`src/rtl/mash_cfg_ctrl_if.sv`:
```
// Configuration request bus for mash_cfg_ctrl.
//
// Carries one complete modulator configuration plus a valid/ready handshake.
// A word transfers on the clock edge where cfg_valid and cfg_ready are both
// high.
//
//   cfg_valid     master -> slave  request present
//   cfg_ready     slave  -> master request can be taken this cycle
//   cfg_level1..3 master -> slave  requested level words (P_DATA_WIDTH each)
//   cfg_sum_sel   master -> slave  requested sum select (8)
//   cfg_cout_sel  master -> slave  requested carry-out select (9)
//   cfg_seed      master -> slave  requested seed (12)
//   cfg_reseed    master -> slave  apply with a modulator flush
interface mash_cfg_ctrl_if #(
    parameter int P_DATA_WIDTH = 8
);
    logic                    cfg_valid;
    logic                    cfg_ready;
    logic [P_DATA_WIDTH-1:0] cfg_level1;
    logic [P_DATA_WIDTH-1:0] cfg_level2;
    logic [P_DATA_WIDTH-1:0] cfg_level3;
    logic [7:0]              cfg_sum_sel;
    logic [8:0]              cfg_cout_sel;
    logic [11:0]             cfg_seed;
    logic                    cfg_reseed;

    modport master (
        output cfg_valid, cfg_level1, cfg_level2, cfg_level3,
               cfg_sum_sel, cfg_cout_sel, cfg_seed, cfg_reseed,
        input  cfg_ready
    );

    modport slave (
        input  cfg_valid, cfg_level1, cfg_level2, cfg_level3,
               cfg_sum_sel, cfg_cout_sel, cfg_seed, cfg_reseed,
        output cfg_ready
    );
endinterface

```
`src/rtl/mash_cfg_ctrl.sv`:
```
// Configuration sequencer for the three-stage MASH delta-sigma modulator.
//
// A request is captured into a shadow register, then copied to the active
// registers at the next frame boundary so level words never change inside a
// frame. A reseed request additionally holds the modulator in reset for
// P_FLUSH_CYCLES cycles so the new seed starts from a clean state. While the
// modulator is disabled every cycle counts as a boundary.
//
// Parameters:
//   P_DATA_WIDTH     width of each level word
//   P_UPDATE_PERIOD  frame length in enabled cycles (>= 2)
//   P_FLUSH_CYCLES   modulator reset length on a reseed apply (>= 1)
//
// Ports:
//   i_clk, i_rst_n   clock, asynchronous active-low reset
//   i_enable         modulator run enable; frame counter advances only when high
//   cfg              configuration request bus (slave side)
//   o_level1..3      active level words
//   o_sum_sel        active sum select
//   o_cout_sel       active carry-out select
//   o_seed           active seed
//   o_mash_rst_n     registered active-low reset to the modulator
//   o_update_pulse   one-cycle pulse after the active registers change
//   o_busy           a request is pending or a flush is running
module mash_cfg_ctrl #(
    parameter int P_DATA_WIDTH    = 8,
    parameter int P_UPDATE_PERIOD = 16,
    parameter int P_FLUSH_CYCLES  = 4
) (
    input  logic                    i_clk,
    input  logic                    i_rst_n,
    input  logic                    i_enable,
    mash_cfg_ctrl_if.slave          cfg,
    output logic [P_DATA_WIDTH-1:0] o_level1,
    output logic [P_DATA_WIDTH-1:0] o_level2,
    output logic [P_DATA_WIDTH-1:0] o_level3,
    output logic [7:0]              o_sum_sel,
    output logic [8:0]              o_cout_sel,
    output logic [11:0]             o_seed,
    output logic                    o_mash_rst_n,
    output logic                    o_update_pulse,
    output logic                    o_busy
);

    localparam int FC_W = $clog2(P_UPDATE_PERIOD);
    localparam logic [FC_W-1:0] FC_LAST = FC_W'(P_UPDATE_PERIOD - 1);
    localparam int FL_W = (P_FLUSH_CYCLES > 1) ? $clog2(P_FLUSH_CYCLES) : 1;
    localparam logic [FL_W-1:0] FL_LOAD = FL_W'(P_FLUSH_CYCLES - 1);

    typedef enum logic [1:0] {
        IDLE,
        PEND,
        FLUSH
    } state_t;

    typedef struct packed {
        logic [P_DATA_WIDTH-1:0] level1;
        logic [P_DATA_WIDTH-1:0] level2;
        logic [P_DATA_WIDTH-1:0] level3;
        logic [7:0]              sum_sel;
        logic [8:0]              cout_sel;
        logic [11:0]             seed;
        logic                    reseed;
    } cfg_t;

    state_t          state;
    logic [FC_W-1:0] fc;
    logic [FL_W-1:0] flush_cnt;
    cfg_t            shadow;
    cfg_t            active;
    cfg_t            cfg_in;

    logic accept;
    logic boundary;
    logic apply;
    logic flush_done;
    logic next_in_flush;

    assign cfg_in = '{
        level1:   cfg.cfg_level1,
        level2:   cfg.cfg_level2,
        level3:   cfg.cfg_level3,
        sum_sel:  cfg.cfg_sum_sel,
        cout_sel: cfg.cfg_cout_sel,
        seed:     cfg.cfg_seed,
        reseed:   cfg.cfg_reseed
    };

    // Ready only in IDLE, so an accept can never coincide with an apply.
    assign cfg.cfg_ready = (state == IDLE);
    assign o_busy        = (state != IDLE);

    assign accept     = cfg.cfg_valid & (state == IDLE);
    // A stopped modulator has no frame to protect, so it is always at a boundary.
    assign boundary   = ~i_enable | (fc == FC_LAST);
    assign apply      = (state == PEND) & boundary;
    assign flush_done = (state == FLUSH) & (flush_cnt == '0);
    // True when the state after this edge is FLUSH; drives the modulator reset.
    assign next_in_flush = (apply & shadow.reseed) | ((state == FLUSH) & ~flush_done);

    assign o_level1   = active.level1;
    assign o_level2   = active.level2;
    assign o_level3   = active.level3;
    assign o_sum_sel  = active.sum_sel;
    assign o_cout_sel = active.cout_sel;
    assign o_seed     = active.seed;

    // NOTE: the configuration registers are ordinary flops, not a RAM, so they
    // all take the reset; this is also what discards a pending shadow word.
    always_ff @(posedge i_clk or negedge i_rst_n) begin
        if (!i_rst_n) begin
            state          <= IDLE;
            fc             <= '0;
            flush_cnt      <= '0;
            shadow         <= '0;
            active         <= '0;
            o_mash_rst_n   <= 1'b0;
            o_update_pulse <= 1'b0;
        end else begin
            // NOTE: non-blocking assignments everywhere here, so every term
            // below sees the pre-edge values of state, fc and shadow.
            o_mash_rst_n   <= i_enable & ~next_in_flush;
            o_update_pulse <= (apply & ~shadow.reseed) | flush_done;

            if (state == FLUSH) begin
                fc <= '0;
            end else if (i_enable) begin
                fc <= (fc == FC_LAST) ? '0 : fc + 1'b1;
            end

            case (state)
                IDLE: begin
                    if (accept) begin
                        shadow <= cfg_in;
                        state  <= PEND;
                    end
                end
                PEND: begin
                    if (boundary) begin
                        active <= shadow;
                        if (shadow.reseed) begin
                            flush_cnt <= FL_LOAD;
                            state     <= FLUSH;
                        end else begin
                            state <= IDLE;
                        end
                    end
                end
                FLUSH: begin
                    if (flush_cnt == '0) begin
                        state <= IDLE;
                    end else begin
                        flush_cnt <= flush_cnt - 1'b1;
                    end
                end
                default: state <= IDLE;
            endcase
        end
    end

endmodule
```
`src/flat_wrapper.sv`:
```
// flat-port wrapper written by rule: the top's interface ports become plain ports
module mash_cfg_ctrl_flat 
#(
    parameter int P_DATA_WIDTH    = 8,
    parameter int P_UPDATE_PERIOD = 16,
    parameter int P_FLUSH_CYCLES  = 4
)
  (i_clk, i_rst_n, i_enable, o_level1, o_level2, o_level3, o_sum_sel, o_cout_sel, o_seed, o_mash_rst_n, o_update_pulse, o_busy, cfg_cfg_valid, cfg_cfg_level1, cfg_cfg_level2, cfg_cfg_level3, cfg_cfg_sum_sel, cfg_cfg_cout_sel, cfg_cfg_seed, cfg_cfg_reseed, cfg_cfg_ready);
  mash_cfg_ctrl_if #(.P_DATA_WIDTH(P_DATA_WIDTH)) cfg_i ();
  input  logic i_clk;
  input  logic i_rst_n;
  input  logic i_enable;
  output logic [P_DATA_WIDTH-1:0] o_level1;
  output logic [P_DATA_WIDTH-1:0] o_level2;
  output logic [P_DATA_WIDTH-1:0] o_level3;
  output logic [7:0] o_sum_sel;
  output logic [8:0] o_cout_sel;
  output logic [11:0] o_seed;
  output logic o_mash_rst_n;
  output logic o_update_pulse;
  output logic o_busy;
  input wire logic [$bits(cfg_i.cfg_valid)-1:0] cfg_cfg_valid;
  input wire logic [$bits(cfg_i.cfg_level1)-1:0] cfg_cfg_level1;
  input wire logic [$bits(cfg_i.cfg_level2)-1:0] cfg_cfg_level2;
  input wire logic [$bits(cfg_i.cfg_level3)-1:0] cfg_cfg_level3;
  input wire logic [$bits(cfg_i.cfg_sum_sel)-1:0] cfg_cfg_sum_sel;
  input wire logic [$bits(cfg_i.cfg_cout_sel)-1:0] cfg_cfg_cout_sel;
  input wire logic [$bits(cfg_i.cfg_seed)-1:0] cfg_cfg_seed;
  input wire logic [$bits(cfg_i.cfg_reseed)-1:0] cfg_cfg_reseed;
  output wire logic [$bits(cfg_i.cfg_ready)-1:0] cfg_cfg_ready;
  assign cfg_i.cfg_valid = cfg_cfg_valid;
  assign cfg_i.cfg_level1 = cfg_cfg_level1;
  assign cfg_i.cfg_level2 = cfg_cfg_level2;
  assign cfg_i.cfg_level3 = cfg_cfg_level3;
  assign cfg_i.cfg_sum_sel = cfg_cfg_sum_sel;
  assign cfg_i.cfg_cout_sel = cfg_cfg_cout_sel;
  assign cfg_i.cfg_seed = cfg_cfg_seed;
  assign cfg_i.cfg_reseed = cfg_cfg_reseed;
  assign cfg_cfg_ready = cfg_i.cfg_ready;
  mash_cfg_ctrl #(.P_DATA_WIDTH(P_DATA_WIDTH), .P_UPDATE_PERIOD(P_UPDATE_PERIOD), .P_FLUSH_CYCLES(P_FLUSH_CYCLES)) u_core (.i_clk(i_clk), .i_rst_n(i_rst_n), .i_enable(i_enable), .cfg(cfg_i), .o_level1(o_level1), .o_level2(o_level2), .o_level3(o_level3), .o_sum_sel(o_sum_sel), .o_cout_sel(o_cout_sel), .o_seed(o_seed), .o_mash_rst_n(o_mash_rst_n), .o_update_pulse(o_update_pulse), .o_busy(o_busy));
endmodule
```
`config.mk`:
```
export PLATFORM = ihp-sg13g2
export DESIGN_NAME = mash_cfg_ctrl_flat
export DESIGN_NICKNAME = d
export VERILOG_FILES = /design/src/rtl/mash_cfg_ctrl_if.sv /design/src/rtl/mash_cfg_ctrl.sv /design/src/flat_wrapper.sv
export SDC_FILE = /design/constraint.sdc
export NUM_CORES = 1
export LEC_CHECK = 0
export BUFFER_PORTS_ARGS = -buffer_cell sg13g2_buf_2
export CAP_MARGIN = 15
export CORE_MARGIN = 20
export CORE_UTILIZATION = 30
export DETAILED_ROUTE_END_ITERATION = 6
export GPL_ROUTABILITY_DRIVEN = 0
export HOLD_SLACK_MARGIN = 0.05
export PLACE_DENSITY = 0.58
export SLEW_MARGIN = 15
export SYNTH_ARGS = -nofsm -noshare
export SYNTH_HDL_FRONTEND = slang
export SYNTH_SLANG_ARGS = --single-unit
```
`constraint.sdc`:
```
create_clock -name i_clk -period 1.52 [get_ports i_clk]
set_input_delay 0.38 -clock i_clk [delete_from_list [all_inputs] [get_ports i_clk]]
set_output_delay 0.38 -clock i_clk [all_outputs]
set_load 0.03 [all_outputs]
```
==> impl_metrics.yaml, run 1 <==
drt:
  dr.pass1.iters: 4
  wl_per_cell_um: 32.2
  drc_errors: 0
  vias: 2693
  avgViaCountPerCell: 5.65
  drt_iter0_markers: 48
  drt.antenna.violating_nets: 0
  routed_wl_um: 15400
power_and_ir_drop:
  power_frac_clock: 0.304
  vdd_drop_max_mv: 7.51
  p_sw_frac: 0.225
  combPwrFrac: 0.217
  power_density_mw_per_mm2: 1280
  leakagePower_nw: 1090
  p_sw_mw: 3.20
  sequentialPowerShare: 0.479
  intPower_mw: 11.0
floorplanning:
  coreArea_mm2: 0.0271
  die_area_mm2: 0.0429
  ios: 115
  die_h_um: 207
  rows: 43
  initial_core_util: 0.309
  num_tap_cells: 0
  die_w_um: 207
grt:
  grt_pass1_vias: 3277
  grt_max_degree: 17
  grt_usage: 0.0511
  grt_pass1_wl_um: 23600
  overflow: 0
  antenna_found_initial: 0
critical_path:
  start_kind: "flop"
  worst-path-max-fanout: 8
  reg2reg_depth: 5
  cp.required_ps: 1770
  r2r_end: "u_core.o_seed[6]"
  worstPathArrival_ps: 1510
  path_class: "reg2reg"
  rrSetupSlack_ps: 260
  end_kind: "flop"
  r2r-start: "u_core.fc[1]"
placement:
  numPortBuffers: 114
  hpwl_um: 11500
  place_area_mm2: 0.00952
  dp_slack_ps: 256
clock_network:
  clock_path_buffers: 3
  cts_resized: 0
  htreeDepth: 5
  ctsHoldBuffers: 0
  cts_tree: "built"
  clkTransAtPathRegs_ps: 20
  insertion_delay_ps: 370
  clock_sinks: 117
  cts_setup_buffers: 0
  cts_buffers: 49
  cts_root_buffer: "buf_8"
run_status:
  status: "finished, violations left"
  violations: "max-fanout violations"
timing:
  finalCritPeriodShare: 0.832
  fin_skew_ps: 5.70
  drv_fanout: 1
  fmax_mhz: 791
  rsz0062_at_grt: "false"
  finalSetupViolCount: 0
  tightest_slew_ps: 286
  slew_violations: 0
  fin_crit_ps: 1260
  slew_headroom: 0.886
  hold_viol: 0
  setup_tns_ps: 0
  worst_slack_ps: 256
synth:
  synthCells: 273
  yosysWarnings: 1
  ys_types: 22
  syn_nets: 331
  ys_seq_area_frac: 0.684
  ys_ff_latch: 117
  avgSynthCellArea_um2: 30.7
  synth_area_mm2: 0.00838
layout:
  drive_gt1_frac: 0.394
  final_cell_area_mm2: 0.0111
  areaGrowthSynthToFinish_pct: 32.4
  diodes: 0
  utilization: 0.410
  nets: 526
worst_hold_path:
  min_path_cells: 2
  hold_end: "u_core.shadow[0]"
  min_from: "cfg_cfg_reseed"
  hold_class: "in2reg"
flow_run:
  cap_violations: 0
## layout by cell type, fill, tap and decap left out, types with 2 or more instances in the layout
master / instances
nand3_1: 2
buf_8: 39
inv_1: 14
xor2_1: 3
dfrbpq_1: 117
mux2_1: 105
buf_4: 4
nand4_1: 2
buf_2: 124
mux2_2: 3
buf_16: 16
buf_1: 22
nor2_1: 4
nand2_1: 3
nand2b_1: 3
o21ai_1: 7
or2_1: 2
## per-layer routing
layer	global-route usage	wire length, um
Metal2	0.113	7780
Metal5	0	0
Metal4	0	53
Metal3	0.0928	7520
## kinds of logic (layout without fill, tap and decap cells)
kind of cell	count (synthesis)	in the layout	share of synthesized area
mux	108	108	0.235
compound gates	8	8	0.00931
xor+xnor	4	4	0.00693
buf+inv	15	219	0.0422
simple gates	21	21	0.0227
flops	117	117	0.684
## how the worst max path moves through the flow
stage	from	endpoint	slack, ps	depth (start not counted)
3_3_place_gp	i_enable	u_core.o_seed[2]	280	5
3_5_place_dp	u_core.fc[1]	u_core.o_seed[6]	260	5
4_1_cts	u_core.fc[1]	u_core.o_seed[6]	240	5
5_1_grt	u_core.fc[1]	u_core.o_seed[6]	170	5
6_report	u_core.fc[1]	u_core.o_seed[6]	260	5
2_1_floorplan	u_core.state[0]	u_core.shadow[0]	380	6
## sequential cells by signal (all words and copies together) (netlist names)
name and cells:
u_core.o_level2 8, u_core.o_level1 8, u_core.o_cout_sel 9, u_core.flush_cnt 2
u_core.shadow 54, u_core.fc 4, u_core.o_mash_rst_n 1, u_core.o_sum_sel 8
u_core.o_seed 12, u_core.o_level3 8, u_core.o_update_pulse 1, u_core.state 2
## power by group through the flow
stage          sequential [mW]  combinational (mW)  clock [mW]
3_5_place_dp              6.87                3.14           0
4_1_cts                   6.85                3.16        4.41
6_report                  6.82                3.09        4.33
2_1_floorplan             7.36                1.62           0
3_3_place_gp              6.84                3.10           0
5_1_grt                   6.97                3.35        4.59
## per-stage QoR
step                      hold WS, ps  cells  power [mW]
after floorplan                   292    273        8.98
after global placement            302    416        9.94
after detailed placement          305    417        10.0
after CTS                         184    477        14.4
after global routing              172    477        14.9
final                             207    477        14.2
## worst max-delay path, cell delays in order (launching register included)
cell and delay (ps):
dfrbpq_1 220, nand4_1 230, a21oi_2 150, buf_2 170, buf_2 180, mux2_1 190
## synth_stat cells (all sizes together)
cell type  count  share of area
nand4          2         0.0026
mux2         108           0.23
xor2           3         0.0052
xnor2          1         0.0017
dfrbpq       117           0.68
inv            3         0.0019
or2            3         0.0035
and2           1         0.0011
a21oi          1         0.0017
nand2b         3         0.0032
nand3b         1         0.0015
o21ai          7         0.0076
nand2          3         0.0026
and3           1         0.0015
nor2b          1         0.0011
nor2           4         0.0035
buf           12          0.040
nand3          2         0.0022
## final cells by class
| class | instances | area (um^2) |
|---|---|---|
| fill | 1608 | 16000 |
| sequential | 117 | 5730 |
| multi-input combinational | 141 | 2290 |
| clock buffer | 49 | 1500 |
| timing repair buffer | 156 | 1480 |
| clock inverter | 11 | 59.9 |
| inverter | 3 | 16.3 |
(Power assumes the default switching activity.)
==> inputs of run 2 (changes only) <==
==> constraint.sdc (replaced) <==
create_clock -name i_clk -period 1.3 [get_ports i_clk]
set_input_delay 0.325 -clock i_clk [delete_from_list [all_inputs] [get_ports i_clk]]
set_output_delay 0.325 -clock i_clk [all_outputs]
set_load 0.03 [all_outputs]
==> impl_metrics.yaml, run 2 (synthesized netlist as in run 1, its figures left out) <==
clock_network:
  cts_root_buffer: "buf_8"
  cts_setup_buffers: 0
  cts_resized: 0
  clock_path_buffers: 3
  clock_sinks: 117
  htreeDepth: 5
  clkTransAtPathRegs_ps: 20
  cts_tree: "built"
  cts_buffers: 49
  ctsHoldBuffers: 0
  insertion_delay_ps: 360
drt:
  top_layer: "Metal4"
  drt-metal2-wl_um: 7900
  wl_per_cell_um: 31.7
  dr.pass1.iters: 4
  drt.antenna.violating_nets: 0
  wl_metal3_um: 7400
  drc_errors: 0
  drt_iter0_markers: 76
  avgViaCountPerCell: 5.57
  wl_metal4_um: 51
  vias: 2697
  routed_wl_um: 15300
layout:
  nets: 533
  final_cell_mix: "buf_2 (126), dfrbpq_1 (117), mux2_1 (105)"
  areaGrowthSynthToFinish_pct: 32.5
  drive_gt1_frac: 0.386
  final_cell_area_mm2: 0.0111
  regMostFlops: "u_core.shadow"
  layout_commonest_cell: "buf_2"
  largest_register_ffs: 54
  fill_cells: 1591
  diodes: 0
grt:
  grt_usage: 0.0493
  grt_pass1_wl_um: 22900
  grt_max_degree: 17
  antenna_found_initial: 0
  grt_pass1_vias: 3100
  overflow: 0
critical_path:
  path_class: "reg2out"
  worstPathArrival_ps: 870
  r2r-start: "u_core.fc[0]"
  worst-path-max-fanout: 5
  end_kind: "output pin"
  cp.required_ps: 980
  reg2reg_depth: 5
  start_kind: "flop"
  rrSetupSlack_ps: 130
  r2r_end: "u_core.o_level3[4]"
floorplanning:
  die_w_um: 207
  num_tap_cells: 0
  rows: 43
  coreArea_mm2: 0.0271
  die_h_um: 207
  die_area_mm2: 0.0429
  ios: 115
  initial_core_util: 0.309
worst_hold_path:
  hold_end: "u_core.shadow[5]"
  min_path_cells: 2
  min_from: "cfg_cfg_seed[4]"
  hold_class: "in2reg"
timing:
  tightest_slew_ps: 257
  worst_slack_ps: 103
  hold_viol: 0
  setup_tns_ps: 0
  fin_crit_ps: 1200
  fmax_mhz: 836
  slew_headroom: 0.898
  slew_violations: 0
  fin_skew_ps: 5.74
  rsz0062_at_grt: "false"
  finalSetupViolCount: 0
  drv_fanout: 1
  finalCritPeriodShare: 0.920
power_and_ir_drop:
  leakagePower_nw: 1090
  combPwrFrac: 0.215
  sequentialPowerShare: 0.481
  p_sw_mw: 3.74
  vdd_drop_max_mv: 10.1
  intPower_mw: 12.9
  power_density_mw_per_mm2: 1500
  power_frac_clock: 0.305
  p_sw_frac: 0.225
flow_run:
  cap_violations: 0
placement:
  numPortBuffers: 114
  dp_slack_ps: 123
  hpwl_um: 11600
  place_area_mm2: 0.00954
run_status:
  status: "finished, violations left"
  violations: "max-fanout violations"
-- run 2: cell count changes in the layout (fill, tap and decap cells not counted), sizes merged --
cell  change
buf       +7
-- run 2: worst max-delay path: stages (launching register included) --
cell and delay, ps:
dfrbpq_1 210, or2_1 140, inv_1 50, buf_2 120
-- run 2: final cells by class --
type / count / area (um^2) / share of cell area
Sequential cell: 117 / 5730 / 0.516
Multi-Input combinational cell: 141 / 2290 / 0.206
Clock buffer: 49 / 1500 / 0.135
Timing Repair Buffer: 163 / 1500 / 0.135
Clock inverter: 11 / 59.9 / 0.00539
Inverter: 3 / 16.3 / 0.00147
-- run 2: how the worst max path moves through the flow --
stage                               start                  to  slack, ps
final                     u_core.state[0]       cfg_cfg_ready        100
after global routing         u_core.fc[0]  u_core.o_level3[5]         20
after floorplan           u_core.state[0]    u_core.shadow[0]        160
after CTS                 u_core.state[0]       cfg_cfg_ready         70
after detailed placement  u_core.state[0]   u_core.shadow[31]        120
after global placement      cfg_cfg_valid   u_core.shadow[31]        140
-- run 2: power by group through the flow --
stage | clock (mW) | combinational (mW) | sequential, mW
after floorplan | 0 | 1.89 | 8.61
after global placement | 0 | 3.60 | 8.01
after detailed placement | 0 | 3.63 | 8.04
after CTS | 5.13 | 3.64 | 8.02
after global routing | 5.31 | 3.84 | 8.15
final | 5.06 | 3.57 | 7.98
-- run 2: per-layer routing --
layer / GRT usage / vias up
Metal1: - / 1479
Metal2: 0.114 / 1207
Metal3: 0.0857 / 11
Metal4: 0 / 0
Metal5: 0 / -
-- run 2: per-stage QoR --
stage / hold slack (ps) / power, mW / util / std cells
2_1_floorplan: 292 / 10.5 / - / 273
3_3_place_gp: 304 / 11.6 / 0.352 / 424
6_report: 153 / 16.6 / 0.410 / 484
3_5_place_dp: 304 / 11.7 / 0.352 / 424
4_1_cts: 119 / 16.8 / 0.410 / 484
5_1_grt: 121 / 17.3 / 0.410 / 484
==> inputs of run 3 (changes only) <==
--- a/config.mk
+++ b/config.mk
@@ -7,12 +7,12 @@
 export LEC_CHECK = 0
 export BUFFER_PORTS_ARGS = -buffer_cell sg13g2_buf_2
 export CAP_MARGIN = 15
+export CORE_ASPECT_RATIO = 2
 export CORE_MARGIN = 20
 export CORE_UTILIZATION = 30
 export DETAILED_ROUTE_END_ITERATION = 6
 export GPL_ROUTABILITY_DRIVEN = 0
 export HOLD_SLACK_MARGIN = 0.05
-export PLACE_DENSITY = 0.58
 export SLEW_MARGIN = 15
 export SYNTH_ARGS = -nofsm -noshare
 export SYNTH_HDL_FRONTEND = slang
==> constraint.sdc (replaced) <==
create_clock -name i_clk -period 1.1 [get_ports i_clk]
set_input_delay 0.275 -clock i_clk [delete_from_list [all_inputs] [get_ports i_clk]]
set_output_delay 0.275 -clock i_clk [all_outputs]
set_load 0.03 [all_outputs]
==> impl_metrics.yaml, run 3 (synthesized netlist as in run 1, its figures left out) <==
floorplanning:
  rows: 61
  die_area_mm2: 0.0437
  die_w_um: 158
  coreArea_mm2: 0.0271
  die_h_um: 276
  ios: 115
  num_tap_cells: 0
  initial_core_util: 0.309
layout:
  nets: 536
  final_cell_mix: "buf_2 (128), dfrbpq_1 (115), mux2_1 (105)"
  regMostFlops: "u_core.shadow"
  layout_commonest_cell: "buf_2"
  largest_register_ffs: 54
  drive_gt1_frac: 0.407
  areaGrowthSynthToFinish_pct: 34.0
  utilization: 0.414
  diodes: 0
  fill_cells: 1562
timing:
  fmax_mhz: 954
  drv_fanout: 1
  fin_skew_ps: 8.83
  hold_viol: 0
  finalCritPeriodShare: 0.953
  slew_violations: 0
  slew_headroom: 0.878
  fin_crit_ps: 1050
  setup_tns_ps: 0
  finalSetupViolCount: 0
  worst_slack_ps: 51.6
  tightest_slew_ps: 305
placement:
  numPortBuffers: 114
  dp_slack_ps: 42.2
  hpwl_um: 11800
clock_network:
  cts_buffers: 49
  htreeDepth: 5
  clock_sinks: 117
  cts_tree: "built"
  insertion_delay_ps: 360
  ctsHoldBuffers: 0
  clkTransAtPathRegs_ps: 20
  clock_path_buffers: 3
  cts_root_buffer: "buf_8"
grt:
  grt_pass1_wl_um: 23700
  antenna_found_initial: 0
  grt_max_degree: 17
  grt_pass1_vias: 3160
  overflow: 0
  grt_usage: 0.0506
power_and_ir_drop:
  power_density_mw_per_mm2: 1770
  leakagePower_nw: 1100
  vdd_drop_max_mv: 41.4
critical_path:
  path_class: "reg2out"
  start_kind: "flop"
  end_kind: "output pin"
  worst-path-max-fanout: 2
  cp.required_ps: 820
  worstPathArrival_ps: 770
drt:
  drt.antenna.violating_nets: 0
  routed_wl_um: 15800
  drc_errors: 0
  wl_per_cell_um: 32.5
  dr.pass1.iters: 4
  vias: 2788
  avgViaCountPerCell: 5.72
  drt_iter0_markers: 62
flow_run:
  cap_violations: 0
worst_hold_path:
  hold_class: "in2reg"
run_status:
  status: "finished, violations left"
  violations: "max-fanout violations"
## run 3: changes by cell type in the layout (fill, tap and decap cells not counted), sizes merged
| cell | previous run | this run |
|---|---|---|
| buf | 212 | 215 |
## run 3: per-stage QoR
step | power, mW | area (um^2) | hold WS (ps) | std cells
floorplan | 12.4 | 8380 | 292 | 273
global placement | 13.8 | 9610 | 305 | 423
detailed placement | 13.9 | 9610 | 304 | 423
CTS | 20.0 | 11200 | 57.2 | 483
global route | 20.7 | 11200 | 56.5 | 487
finish | 19.8 | 11200 | 102 | 487
## run 3: per-layer routing
layer / wire (um) / global-route usage / vias to the layer above
Metal4: 85 / 0 / 0
Metal5: 0 / 0 / -
Metal1: - / - / 1483
Metal2: 8750 / 0.127 / 1289
Metal3: 6990 / 0.0796 / 16
## run 3: critical path, stage by stage (launching register included)
cell	delay (ps)
dfrbpq_2	180
or2_1	120
inv_2	40
buf_8	80
## run 3: report_power, final
part / switching (mW) / total, mW / internal (mW)
clock: 1.65 / 5.98 / 4.33
combinational: 2.12 / 4.46 / 2.34
sequential: 0.716 / 9.41 / 8.69
## run 3: final cells by class
type | count | area (um^2) | area share
clock inverters | 11 | 59.9 | 0.00534
multi-input cells | 141 | 2290 | 0.204
clock buffers | 49 | 1500 | 0.134
inverters | 3 | 18.1 | 0.00162
repair buffers | 166 | 1610 | 0.144
flip-flops and latches | 117 | 5740 | 0.511
## run 3: worst paths after layout
path	from	endpoint	slack, ps	cells past startpoint
worst max-delay path	u_core.state[0]	cfg_cfg_ready	50	3
max in group asynchronous	i_rst_n	u_core.o_seed[6]	570	3
worst max register to register	u_core.fc[3]	u_core.o_seed[4]	60	6
worst min-delay path	cfg_cfg_seed[3]	u_core.shadow[4]	100	2
min in group asynchronous	i_rst_n	u_core.shadow[4]	190	1
worst min register to register	u_core.o_level3[1]	u_core.o_level3[1]	310	1
## run 3: timing repair
action	4_1_cts	5_1_grt
setup buffers	0	4
pin swaps	1	3
gates resized for setup	4	1
setup endpoints to repair	2	14
